### src/rtl/m_ifetch.sv
// Instruction fetch: PC generation, sync-memory tracking, 2-entry fetch buffer.
// Redirect has the highest priority; outputs come from registers only.
module m_ifetch #(
    parameter logic [31:0] RESET_PC = 32'h0000_0000,
    parameter int unsigned PC_STEP  = 4
) (
    input  logic        w_clk,
    input  logic        w_rst_n,
    input  logic        w_redirect,
    input  logic [31:0] w_redirect_pc,
    output logic [31:0] w_imem_addr,
    input  logic [31:0] w_imem_data,
    output logic        w_out_valid,
    input  logic        w_out_ready,
    output logic [31:0] w_out_pc,
    output logic [31:0] w_out_inst
);

    logic [31:0] r_pc;
    logic        r_infl_v;
    logic [31:0] r_infl_pc;
    logic [31:0] r_q_pc   [2];
    logic [31:0] r_q_inst [2];
    logic [1:0]  r_count;

    logic        fire;
    logic        issue;
    logic        push;
    logic [2:0]  occ;
    logic [1:0]  lvl;
    logic        wr_idx;
    logic        unused_bits;

    assign unused_bits = ^w_redirect_pc[1:0];

    always_comb begin
        fire   = (r_count != 2'd0) & w_out_ready;
        occ    = {1'b0, r_count} - {2'b00, fire} + {2'b00, r_infl_v};
        issue  = !w_redirect & (occ < 3'd2);
        push   = r_infl_v & !w_redirect;
        lvl    = r_count - {1'b0, fire};
        wr_idx = lvl[0];
    end

    always_ff @(posedge w_clk or negedge w_rst_n) begin
        if (!w_rst_n) begin
            r_pc        <= RESET_PC;
            r_infl_v    <= 1'b0;
            r_infl_pc   <= 32'h0;
            r_q_pc[0]   <= 32'h0;
            r_q_pc[1]   <= 32'h0;
            r_q_inst[0] <= 32'h0;
            r_q_inst[1] <= 32'h0;
            r_count     <= 2'd0;
        end else if (w_redirect) begin
            r_pc     <= {w_redirect_pc[31:2], 2'b00};
            r_infl_v <= 1'b0;
            r_count  <= 2'd0;
        end else begin
            if (issue) begin
                r_infl_v  <= 1'b1;
                r_infl_pc <= r_pc;
                r_pc      <= r_pc + 32'(PC_STEP);
            end else begin
                r_infl_v  <= 1'b0;
            end
            if (fire) begin
                r_q_pc[0]   <= r_q_pc[1];
                r_q_inst[0] <= r_q_inst[1];
            end
            // push after shift so a same-cycle write to slot 0 wins
            if (push) begin
                r_q_pc[wr_idx]   <= r_infl_pc;
                r_q_inst[wr_idx] <= w_imem_data;
            end
            r_count <= r_count - {1'b0, fire} + {1'b0, push};
        end
    end

    assign w_imem_addr = r_pc;
    assign w_out_valid = (r_count != 2'd0);
    assign w_out_pc    = r_q_pc[0];
    assign w_out_inst  = r_q_inst[0];

endmodule
### config.mk
export PLATFORM = asap7
export DESIGN_NAME = m_ifetch
export DESIGN_NICKNAME = d
export VERILOG_FILES = /design/src/rtl/m_ifetch.sv
export SDC_FILE = /design/constraint.sdc
export NUM_CORES = 1
export LEC_CHECK = 0
export ABC_CLOCK_PERIOD_IN_PS = 1330
export BUFFER_PORTS_ARGS = -buffer_cell BUFx2_ASAP7_75t_R
export CORE_ASPECT_RATIO = 1.1
export CORE_MARGIN = 3
export CORE_UTILIZATION = 35
export CORNER = WC
export CTS_CLUSTER_DIAMETER = 15
export CTS_CLUSTER_SIZE = 28
export DETAILED_ROUTE_END_ITERATION = 16
export GPL_ROUTABILITY_DRIVEN = 0
export PLACE_DENSITY = 0.64
export SKIP_CTS_REPAIR_TIMING = 1
export SLEW_MARGIN = 20
export SYNTH_ARGS = -nofsm -noshare
export SYNTH_HDL_FRONTEND = slang
export SYNTH_SLANG_ARGS = --single-unit
### constraint.sdc
# times in ps, capacitances in fF
create_clock -name w_clk -period 1330 [get_ports w_clk]
set_input_delay 266 -clock w_clk [delete_from_list [all_inputs] [get_ports w_clk]]
set_output_delay 266 -clock w_clk [all_outputs]
set_load 0.5 [all_outputs]
== Yosys cells after proc, flatten, opt, wreduce, memory -nomap -nowiden ==
Cells that the tools add are included.
Widths: inputs -> output; s select.
Word-level totals
  flip-flop bits (word level): 195
  word-level logic and storage cells: 42
Cells by class
  $add $sub $neg: 5
  order comparisons: 3
  muxes and demuxes: 15
  bitwise logic cells: 5
  reduce and logical (&&, ||, !) cells: 6
Operator list (count)
  $mux 32: 7
  $bwmux 64: 2
  $mux 64: 2
  $add 32x3->32 const B: 1
  $demux 32 s1: 1
  $reduce_and 2->1: 2
  $reduce_bool 2->1: 2
  $add 3x1->3: 1
  $and 1x1->1: 3
  $lt 3x2->1 const B: 1
  $sub 2x1->3: 1
  $add 2x1->2: 1
  $ge 2x2->1 const B: 1
  $lt 2x1->1 const B: 1
  $mux 1: 2
  $mux 2: 1
  $not 1->2: 1
  $sub 2x1->2: 1
  $logic_and 1x1->1: 1
  $logic_not 1->1: 1
  $not 1->1: 1

== Longest topological paths before layout ==
Gate-level depths: netlist (run 1).
  depth after elaboration: 10
  depth in mapped cells: 8
  depth with buffers taken out: 5

== Worst setup path after synthesis (run 1) ==
OpenSTA, ideal clock, no wires.
  path type: input port to flip-flop
  start: in w_redirect
  end: reg r_q_inst, in the netlist w_out_inst[0]
  library setup time: 34.8 ps
  arrival: 547.9 ps
  path slack: 747.4 ps
  cell stages on the path: 8
  cell sequence: BUFx3 > INVx4 > AND3x1 > BUFx3 > BUFx3 > BUFx2 > OA211x2 > AO21x1
Between the ends
  longest elaborated chain between the ends: 3
Ends and longest elaborated chain
  from (decl): line 9  | input logic w_redirect,
  $logic_not 1->1: line 40  | push = r_infl_v & !w_redirect;
  $and 1x1->1: line 40
  $mux 64: line 72  | if (push) begin
  to (signal, indexed assignment): line 74  | r_q_inst[wr_idx] <= w_imem_data;
  to (decl): line 23  | logic [31:0] r_q_inst [2];
Parallel ways exist; a longest one is shown, timed or not.
A chain may end at the register's enable or synchronous reset.

== Worst setup path after layout (run 1) ==
  start: in w_redirect
  end: reg r_q_inst, in the netlist w_out_inst[22]
Same word-level chain as after synthesis.

==> impl_results.md, run 1 <==
* Worst Tran Pin Value at roughly 220 ps
* Syn Inst Count at 974
* Max-cap violations at 0
* Crit path DAT at 800 ps
* Syn Area/Cell at 0.143 um2
* Clock latency on the worst-skew pair at approximately 130 ps
* Relative slew slack at 0.303
* Worst Hold Class: reg -> reg
* Final Core Density at 0.418
* Synth unique cells at 33
* Max-slew violation count at 0
* Mapped Area at 139 um2
* CTS sink cnt at 188
* Post-route minimum period at 688 ps
* Ys Warns at 1
* Largest area contributor in the netlist: DFFASRHQNx1
* Dpl ws at 507 ps
* CP Capture Type: register
* Total power at between 0.3 and 0.4 mW
* Final ANT Viol Nets at 0
* Die Wd at around 25 um
* Pwr dens at between 2000 and 2500 nW/um2
* Synth top cells by count: 188 x DFFASRHQNx1, 126 x INVx1, 119 x BUFx2
* Initial DRC count at 206
* VDD IR max at about 820 uV
* Port bufs at 160
* # setup viols final at 0
* NumNets Final at 1299
* Proportion of netlist area held by the largest area contributor at 0.513
* Most common cell in the netlist: DFFASRHQNx1
* DR vias/cell at 6.71
* Worst Skew at 8.38 ps
* TritonCTS clock tree: built
* Area grow syn2layout at 17.0%
* Deepest clock path buffer count at 2
* Endpoints failing hold at 0
* Vias at 9364
* Fmax at 1450 MHz
* Routed len/inst at 2.33 um
* Starting density of the core at 0.357
* M4 Wirelength at 488 um
* RSZ-0062 raised after global routing: no
* Flops & latches, synth at 188
* Seq/Total Area, Yosys at 0.513
* DRT M2 WL at 1.26 mm
* Main synth FF type: DFFASRHQNx1
* Top post-synthesis cells by area: DFFASRHQNx1 51%, AO21x1 7.4%, BUFx2 6.2%
* Final worst-path cycle share at 0.517
* Fillers at between 1500 and 2000
* Core ar. at 389 um2
* Status: finished clean
* Clock-pin slew on the worst setup and hold paths at 27 ps
* Layout cell share with drive strength beyond 1 at 0.312
* Leakage power at 1410 nW
* Diode count at 0
* Die Area at 672 um2
* Setup_tns at 0 ps
* Kind of critical path: in -> reg
* Htree depth at 4
* Worst Path Max Fanout at 34
* Setup ws final at 642 ps
* Async SR Flop Fraction at 1.00
* Largest net degree at the start of global routing at 88
* Post-DP HPWL at 2.33 mm
* First-pass GRT wire length at 4.89 mm
* Die Ht at 26.9 um
* Cts bufs inserted at 17
* Io pins at 165
* Clock Tree Root: BUFx4
* WL final at approximately 3.3 mm
* CP Launch Type: primary input
* DRC viols at 0
* Worst Path Required at 1442 ps
* GRT Overall Usage at 0.0578
* Vias in the first global route at 8403
* Drt pass-1 iters at 4
* Total grt overflow at 0
* FP Rows at 76
* WL M3 at 1.42 mm
## worst paths after layout
path | startpoint | endpoint | slack (ps) | cells after the start
max in group asynchronous | w_rst_n | w_out_pc[30] | 964 | 2
worst min register to register | w_out_pc[1] | w_out_pc[1] | 87 | 1
worst max register to register | r_count[0] | r_q_inst[7] | 752 | 8
worst min-delay path | w_out_pc[1] | w_out_pc[1] | 87 | 1
worst max-delay path | w_redirect | w_out_inst[22] | 642 | 9
min in group asynchronous | w_rst_n | w_out_inst[13] | 150 | 1
## sequential cells by signal, summed over array words and instances (netlist names)
name,flops
r_count,2
r_infl_pc,30
r_infl_v,1
r_q_inst,32
r_q_pc,30
w_imem_addr,30
w_out_inst,32
w_out_pc,31
## placed cells by master, fill, tap and decap left out, drive strengths merged
master / n
XNOR2: 18
OR3: 54
OR2: 6
OA21: 66
BUF: 197
AOI21: 1
AND3: 4
NOR3: 3
XOR2: 1
OR4: 12
DFFASRHQN: 188
OAI21: 6
AO31: 3
OR5: 12
NOR2: 33
TIEHI: 188
CKINVDC: 6
TIELO: 2
AND2: 23
AOI211: 1
AO21: 119
NAND2: 98
OA211: 64
AO22: 1
AO221: 1
INV: 135
OAI22: 2
## cell families after synthesis
| logic type | synth area share |
|---|---|
| AO/OA/AOI/OAI | 0.193 |
| buffers and inverters | 0.111 |
| AND/OR/NAND/NOR | 0.160 |
| flip-flops | 0.513 |
| XOR/XNOR | 0.0226 |
| other | 0.000630 |
## final cells by class
type | instances | area (um2) | area share
clock buffers | 18 | 3.54 | 0.0218
clock inverters | 14 | 2.84 | 0.0175
inverters | 127 | 5.60 | 0.0344
multi-input cells | 528 | 52.2 | 0.321
flip-flops and latches | 188 | 71.3 | 0.438
well taps | 152 | 4.43 | 0.0272
tie cells | 190 | 8.31 | 0.0511
repair buffers | 179 | 14.5 | 0.0889
## routing by layer
layer  global-route usage  part of all wire
M2                  0.131              0.39
M3                  0.102              0.43
M4                 0.0359              0.15
M5                 0.0170             0.029
M6                      0                 0
M7                      0                 0
## report_power, final
part / switching, mW / leakage [nW] / internal [mW]
sequential: 0.0189 / 467 / 0.160
combinational: 0.0477 / 840 / 0.0620
clock: 0.0551 / 99.6 / 0.0496
## worst max-delay path, stage by stage
cell	delay (ps)
BUFx2	77
INVx4	100
AND3x1	76
BUFx2	56
BUFx10	51
BUFx10	44
NAND2x1	15
OA211x2	52
AO21x1	35
## metrics by stage
stage	std cells	hold slack, ps	instance area (um2)
after floorplan	1162	82.6	147
after global placement	1355	86.0	155
after detailed placement	1358	87.1	155
after CTS	1390	86.5	161
after global routing	1396	90.3	163
final	1396	87.0	163
(Power assumes the default switching activity.)
==> inputs of run 2 (changes only) <==
--- a/config.mk
+++ b/config.mk
@@ -5,7 +5,7 @@
 export SDC_FILE = /design/constraint.sdc
 export NUM_CORES = 1
 export LEC_CHECK = 0
-export ABC_CLOCK_PERIOD_IN_PS = 1330
+export ABC_CLOCK_PERIOD_IN_PS = 700
 export BUFFER_PORTS_ARGS = -buffer_cell BUFx2_ASAP7_75t_R
 export CORE_ASPECT_RATIO = 1.1
 export CORE_MARGIN = 3
==> constraint.sdc (replaced) <==
# times in ps, capacitances in fF
create_clock -name w_clk -period 700 [get_ports w_clk]
set_input_delay 140 -clock w_clk [delete_from_list [all_inputs] [get_ports w_clk]]
set_output_delay 140 -clock w_clk [all_outputs]
set_load 0.5 [all_outputs]
==> run 2 against run 1 <==
  * Sequential power increased by 89%
  * Clock skew increased by 1.9 ps
  * Setup slack got worse by 440 ps
  * Worst hold slack got worse by 62 ps
  * Sequential cell count unchanged
  * Clock power increased by 87%
  * Routed wire length decreased by 1.4%
  * Largest power group unchanged
  * Non-clock buffer count decreased by 2
  * First-iteration DRC count increased by 28%
  * Core utilization decreased by 0.49 points
  * Critical endpoint is now w_imem_addr[23]
  * Register-to-register slack got worse by 550 ps
==> impl_results.md, run 2 (synthesized netlist as in run 1, its figures left out) <==
* RSZ-0062 raised after global routing: no
* Drt pass-1 iters at 4 (unchanged)
* Max-cap violations at 0 (unchanged)
* Die Area at 672 um2 (unchanged)
* Fmax at between 2000 and 2500 MHz
* Post-DP HPWL at 2.31 mm (-1.1%)
* Starting density of the core at 0.357 (unchanged)
* CP Launch Type: register
* Crit path DAT at 595 ps (-205 ps)
* Port bufs at 160 (unchanged)
* TritonCTS clock tree: built
* Worst Hold Class: in -> async
* Status: finished clean
* Leakage power at 1360 nW (-3.4%)
* Die Wd at 25.0 um (unchanged)
* NumNets Final at 1297 (-0.15%)
* Cts bufs inserted at 17 (unchanged)
* Vias in the first global route at 8162 (-2.9%)
* Clock Tree Root: BUFx4
* Core ar. at 389 um2 (unchanged)
* Worst Path Required at 800 ps (-642 ps)
* Final worst-path cycle share at 0.707
* Die Ht at 26.9 um (unchanged)
* Critical path's slowest cell: DFFASRHQNx1
* R2R setup slack at 205 ps (-547 ps)
* Setup_tns at 0 ps (unchanged)
* WL final at 3.21 mm (-1.4%)
* Reg2reg path depth at 6 (-2)
* Io pins at 165 (unchanged)
* Htree depth at 4 (unchanged)
* Total grt overflow at 0 (unchanged)
* Post-route minimum period at 495 ps
* Largest net degree at the start of global routing at 78 (-11%)
* Buffers & Inverters on Critical Path at 1 (-4)
* Pwr dens at 4630 nW/um2 (+91%)
* CP max stage delay at 118 ps (+18 ps)
* GRT Overall Usage at 0.0574 (-0.000391)
* Initial DRC count at 264 (+28%)
* Endpoints failing hold at 0 (unchanged)
* Layout cell share with drive strength beyond 1 at 0.311 (-0.00111)
* Routed len/inst at 2.30 um (-1.3%)
* Worst Path Max Fanout at 21 (-38%)
* First-pass GRT wire length at 4.84 mm (-1.0%)
* Clock-pin slew on the worst setup and hold paths at 27 ps (about the same)
* Final Core Density at 0.413 (-0.00487)
* Area grow syn2layout at 15.7%
* CP Capture Type: register
* Kind of critical path: reg -> reg
* Stages on the worst setup path at 6 (-3)
* DRC viols at 0 (unchanged)
* Crit path max-delay family: compound AO/OA/AOI/OAI gates
* Fillers at 1912 (-2.1%)
* Final ANT Viol Nets at 0 (unchanged)
* # setup viols final at 0 (unchanged)
* DR vias/cell at 6.62 (-1.2%)
* Vias at 9235 (-1.4%)
* Worst Tran Pin Value at 219 ps (-4.11 ps)
* Critical-path cell list: AO21x1 > AOI21x1 > BUFx5 > OR5x1 > XNOR2x1 > AO21x2
* Clock latency on the worst-skew pair at 132 ps (about the same)
* FP Rows at 76 (unchanged)
* Deepest clock path buffer count at 2 (unchanged)
* Max-slew violation count at 0 (unchanged)
* WL M3 at 1.39 mm (-1.6%)
* Worst Skew at 10.2 ps (+1.87 ps)
* Relative slew slack at 0.316 (+0.0129)
* Most frequent cells in the layout: 188 x DFFASRHQNx1, 188 x TIEHIx1, 163 x BUFx2, 126 x INVx1, 118 x AO21x1
* Diode count at 0 (unchanged)
* M4 Wirelength at 504 um (+3.3%)
* CTS sink cnt at 188 (unchanged)
* DRT M2 WL at 1.21 mm (-3.5%)
* VDD IR max at 1310 uV (+60%)
[run 2: cell types whose count changed in the layout (fill, tap and decap cells not counted), moves of 2 or more]
cell	before	now
INVx5	3	5
BUFx16f	2	0
INVx3	0	3
INVx4	5	3
CKINVDCx6p67	5	0
BUFx5	2	6
[run 2: per-layer routing]
metal  share of wire  track usage
M7                 0            0
M6                 0            0
M5             0.031       0.0187
M4              0.16       0.0401
M3              0.43       0.0998
M2              0.38        0.126
[run 2: path summary, 6_finish.rpt]
check,startpoint,to
min in group w_clk,w_redirect_pc[22],w_imem_addr[22]
worst min-delay path,w_rst_n,w_out_inst[22]
worst max-delay path,r_count[0],w_imem_addr[23]
max in group asynchronous,w_rst_n,w_imem_addr[28]
worst min register to register,w_out_pc[1],w_out_pc[1]
worst max register to register,r_count[0],w_imem_addr[23]
[run 2: worst register-to-register path, stage delays in order, from the launching register on]
cell and delay, ps:
DFFASRHQNx1 118, AO21x1 53, AOI21x1 72, BUFx5 86, OR5x1 63, XNOR2x1 38
AO21x2 33
[run 2: through the flow]
stage	cells	setup slack (ps)	hold WS, ps	power (mW)	area (um2)
after floorplan	1162	243	82.6	0.517	147
after global placement	1362	154	85.3	0.554	155
after detailed placement	1362	156	87.4	0.557	155
after CTS	1394	204	21.3	0.753	161
after global routing	1394	186	12.4	0.776	161
final	1394	205	24.7	0.744	161
[run 2: report_power, final]
| group | internal, mW | switching [mW] |
|---|---|---|
| logic | 0.117 | 0.0897 |
| registers | 0.305 | 0.0362 |
| clock network | 0.0971 | 0.0985 |
| total | 0.519 | 0.224 |
[run 2: final cells by class]
class | count | area [um2] | share of cell area
sequential | 188 | 71.3 | 0.443
inverter | 127 | 5.60 | 0.0348
clock buffer | 19 | 3.78 | 0.0235
timing repair buffer | 177 | 13.5 | 0.0839
tie | 190 | 8.31 | 0.0517
tap | 152 | 4.43 | 0.0276
multi-input combinational | 528 | 52.2 | 0.325
clock inverter | 13 | 1.69 | 0.0105
==> inputs of run 3 (changes only) <==
--- a/config.mk
+++ b/config.mk
@@ -5,7 +5,7 @@
 export SDC_FILE = /design/constraint.sdc
 export NUM_CORES = 1
 export LEC_CHECK = 0
-export ABC_CLOCK_PERIOD_IN_PS = 700
+export ABC_CLOCK_PERIOD_IN_PS = 410
 export BUFFER_PORTS_ARGS = -buffer_cell BUFx2_ASAP7_75t_R
 export CORE_ASPECT_RATIO = 1.1
 export CORE_MARGIN = 3
@@ -15,7 +15,7 @@
 export CTS_CLUSTER_SIZE = 28
 export DETAILED_ROUTE_END_ITERATION = 16
 export GPL_ROUTABILITY_DRIVEN = 0
-export PLACE_DENSITY = 0.64
+export PLACE_DENSITY = 0.66
 export SKIP_CTS_REPAIR_TIMING = 1
 export SLEW_MARGIN = 20
 export SYNTH_ARGS = -nofsm -noshare
==> constraint.sdc (replaced) <==
# times in ps, capacitances in fF
create_clock -name w_clk -period 410 [get_ports w_clk]
set_input_delay 82 -clock w_clk [delete_from_list [all_inputs] [get_ports w_clk]]
set_output_delay 82 -clock w_clk [all_outputs]
set_load 0.5 [all_outputs]
==> run 3 against run 2 <==
  * The flow now finishes with violations (setup timing)
  * Non-clock buffer count up 211
  * Power up 81%
  * Register-to-register slack worse by 230 ps
  * Routed wire length up 10%
  * Sequential power up 71%
  * Core utilization up 5.4 points
  * Via count up 13%
  * Clock skew down 1.0 ps
  * Sequential cell count unchanged
  * Die area unchanged
  * Highest routed layer unchanged
  * Combinational power up 99%
  * Critical path depth down 1
==> impl_results.md, run 3 (synthesized netlist as in run 1, its figures left out) <==
* Die Ht at 26.9 um (unchanged)
* CTS sink cnt at 188 (unchanged)
* TritonCTS clock tree: built
* Clock-pin slew on the worst setup and hold paths at 28 ps (about the same)
* DRT M2 WL at 1.23 mm (+1.6%)
* Crit path DAT at 532 ps (-63 ps)
* Vias in the first global route at 8543 (+4.7%)
* DRC viols at 0 (unchanged)
* Leakage power at 1790 nW (+32%)
* FP Rows at 76 (unchanged)
* Endpoints failing hold at 0 (unchanged)
* Clock power share at 0.261 (-0.002)
* Die Wd at 25.0 um (unchanged)
* Starting density of the core at 0.357 (unchanged)
* Die Area at 672 um2 (unchanged)
* Core ar. at 389 um2 (unchanged)
* Status: finished, violations left
* Final ANT Viol Nets at 0 (unchanged)
* Failing checks: setup timing
* CP max stage delay at 98 ps (-19 ps)
* Htree depth at 4 (unchanged)
* Cts bufs inserted at 17 (unchanged)
* # setup viols final at 108 (+108)
* Fillers at 1885 (-1.4%)
* Fmax at 2310 MHz (+14%)
* Dpl cells at 1423 (+4.5%)
* Worst Tran Pin Value at 213 ps (-5.64 ps)
* Critical-path cell list: OR4x1 > OR3x2 > OR5x1 > XNOR2x1 > AO21x2
* WL final at 3.54 mm (+10%)
* Hold_ws at 11.1 ps (-13.7 ps)
* Non-Filler Instances at 1606 (+15%)
* Layout cell share with drive strength beyond 1 at 0.439 (+0.128)
* Worst Hold Class: in -> reg
* DR vias/cell at 6.49 (-2.0%)
* Crit path max-delay family: simple AND/OR/NAND/NOR gates
* Clock Tree Root: BUFx4
* Worst Skew at 9.21 ps (-1.03 ps)
* Setup_tns at -1286 ps (-1286 ps)
* Clock latency on the worst-skew pair at 132 ps (about the same)
* Deepest clock path buffer count at 2 (unchanged)
* Max-slew violation count at 0 (unchanged)
* Post-route minimum period at 433 ps (-62.0 ps)
* Dpl ws at -21.3 ps (-177 ps)
* Combinational power share at 0.306 (+0.027)
* Buffers & Inverters on Critical Path at 0 (-1)
* NumNets Final at 1510 (+16%)
* Area grow syn2layout at 30.7%
* Seq pwr share at 0.433 (-0.026)
* Largest net degree at the start of global routing at 59 (-24%)
* GRT Overall Usage at 0.0581 (+0.000675)
* Sw frac at 0.289 (-0.0124)
* Most common cell after layout, fill and taps aside: BUFx2
* R2R setup slack at -23 ps (-228 ps)
* Port bufs at 160 (unchanged)
* Worst Path Max Fanout at 5 (-76%)
* M4 Wirelength at 531 um (+5.4%)
* Kind of critical path: reg -> reg
* Final worst-path cycle share at 1.06 (+0.349)
* Psw at 0.389 mW (+73%)
* VDD IR max at 2500 uV (+90%)
* Setup ws final at -23.3 ps (-228 ps)
* Internal power at 0.955 mW (+84%)
* Total power at 1.35 mW (+81%)
* Most frequent cells in the layout: 288 x BUFx2, 188 x DFFASRHQNx1, 188 x TIEHIx1, 118 x AO21x1, 101 x INVx1
* Initial DRC count at 166 (-37%)
* Max-cap violations at 0 (unchanged)
* Diode count at 0 (unchanged)
* CP Capture Type: register
* Pwr dens at 7410 nW/um2 (+60%)
* Critical path's slowest cell: DFFASRHQNx1
* Drt pass-1 iters at 4 (unchanged)
* Routed len/inst at 2.20 um (-4.3%)
* Io pins at 165 (unchanged)
* RSZ-0062 raised after global routing: yes
* Vias at 10427 (+13%)
* Post-DP HPWL at 2.47 mm (+6.9%)
* Total grt overflow at 0 (unchanged)
* Relative slew slack at 0.334 (+0.0176)
* CP Launch Type: register
* Worst Path Required at 509 ps (-291 ps)
* WL M3 at 1.66 mm (+19%)
* First-pass GRT wire length at 4.89 mm (+1.0%)
[run 3: changes by cell type in the layout (fill, tap and decap cells not counted), moves of 4 or more]
cell and change:
NAND2x1 -13, INVx5 -4, BUFx6f +32, INVx1 -25
BUFx5 -5, BUFx8 +4, INVx2 +11, BUFx2 +125
INVx3 +11, NAND2x2 +13, BUFx12f +4, BUFx3 +54
[run 3: path summary, 6_finish.rpt]
kind	to	cells after the start	startpoint
setup / recovery	w_imem_addr[23]	5	w_imem_addr[9]
hold / removal	r_q_inst[24]	3	w_imem_data[24]
setup reg to reg	w_imem_addr[23]	5	w_imem_addr[9]
hold reg to reg	w_out_pc[1]	1	w_out_pc[1]
max in group asynchronous	w_out_inst[15]	3	w_rst_n
min in group asynchronous	w_out_pc[16]	3	w_rst_n
[run 3: power groups by stage]
stage / Sequential, mW / Combinational (mW) / Clock (mW)
after floorplan: 0.585 / 0.296 / 0
after global placement: 0.586 / 0.371 / 0
after detailed placement: 0.588 / 0.375 / 0
after CTS: 0.580 / 0.377 / 0.356
after global routing: 0.588 / 0.439 / 0.369
final: 0.583 / 0.412 / 0.351
[run 3: routing by layer]
metal	GRT usage	vias up	part of all wire
M1	-	3871	-
M2	0.123	5793	0.35
M3	0.108	670	0.47
M4	0.0379	93	0.15
M5	0.0181	0	0.031
M6	0	0	0
M7	0	-	0
[run 3: cell type report]
class	instances	area, um2	share of cell area
multi-input combinational	530	53.4	0.294
inverter	127	6.17	0.0339
tap	152	4.43	0.0244
clock buffer	26	4.86	0.0267
timing repair buffer	388	32.7	0.180
sequential	188	71.3	0.392
tie	190	8.31	0.0457
clock inverter	5	0.539	0.00297
[run 3: worst register-to-register path, stage by stage, from the launching register on]
cell and delay (ps):
DFFASRHQNx1 98, OR4x1 80, OR3x2 74, OR5x1 92, XNOR2x1 23, AO21x2 34
[run 3: through the flow]
step,area [um2],util
floorplan,147,-
global placement,161,0.414
detailed placement,161,0.414
CTS,166,0.428
global route,182,0.467
finish,182,0.467
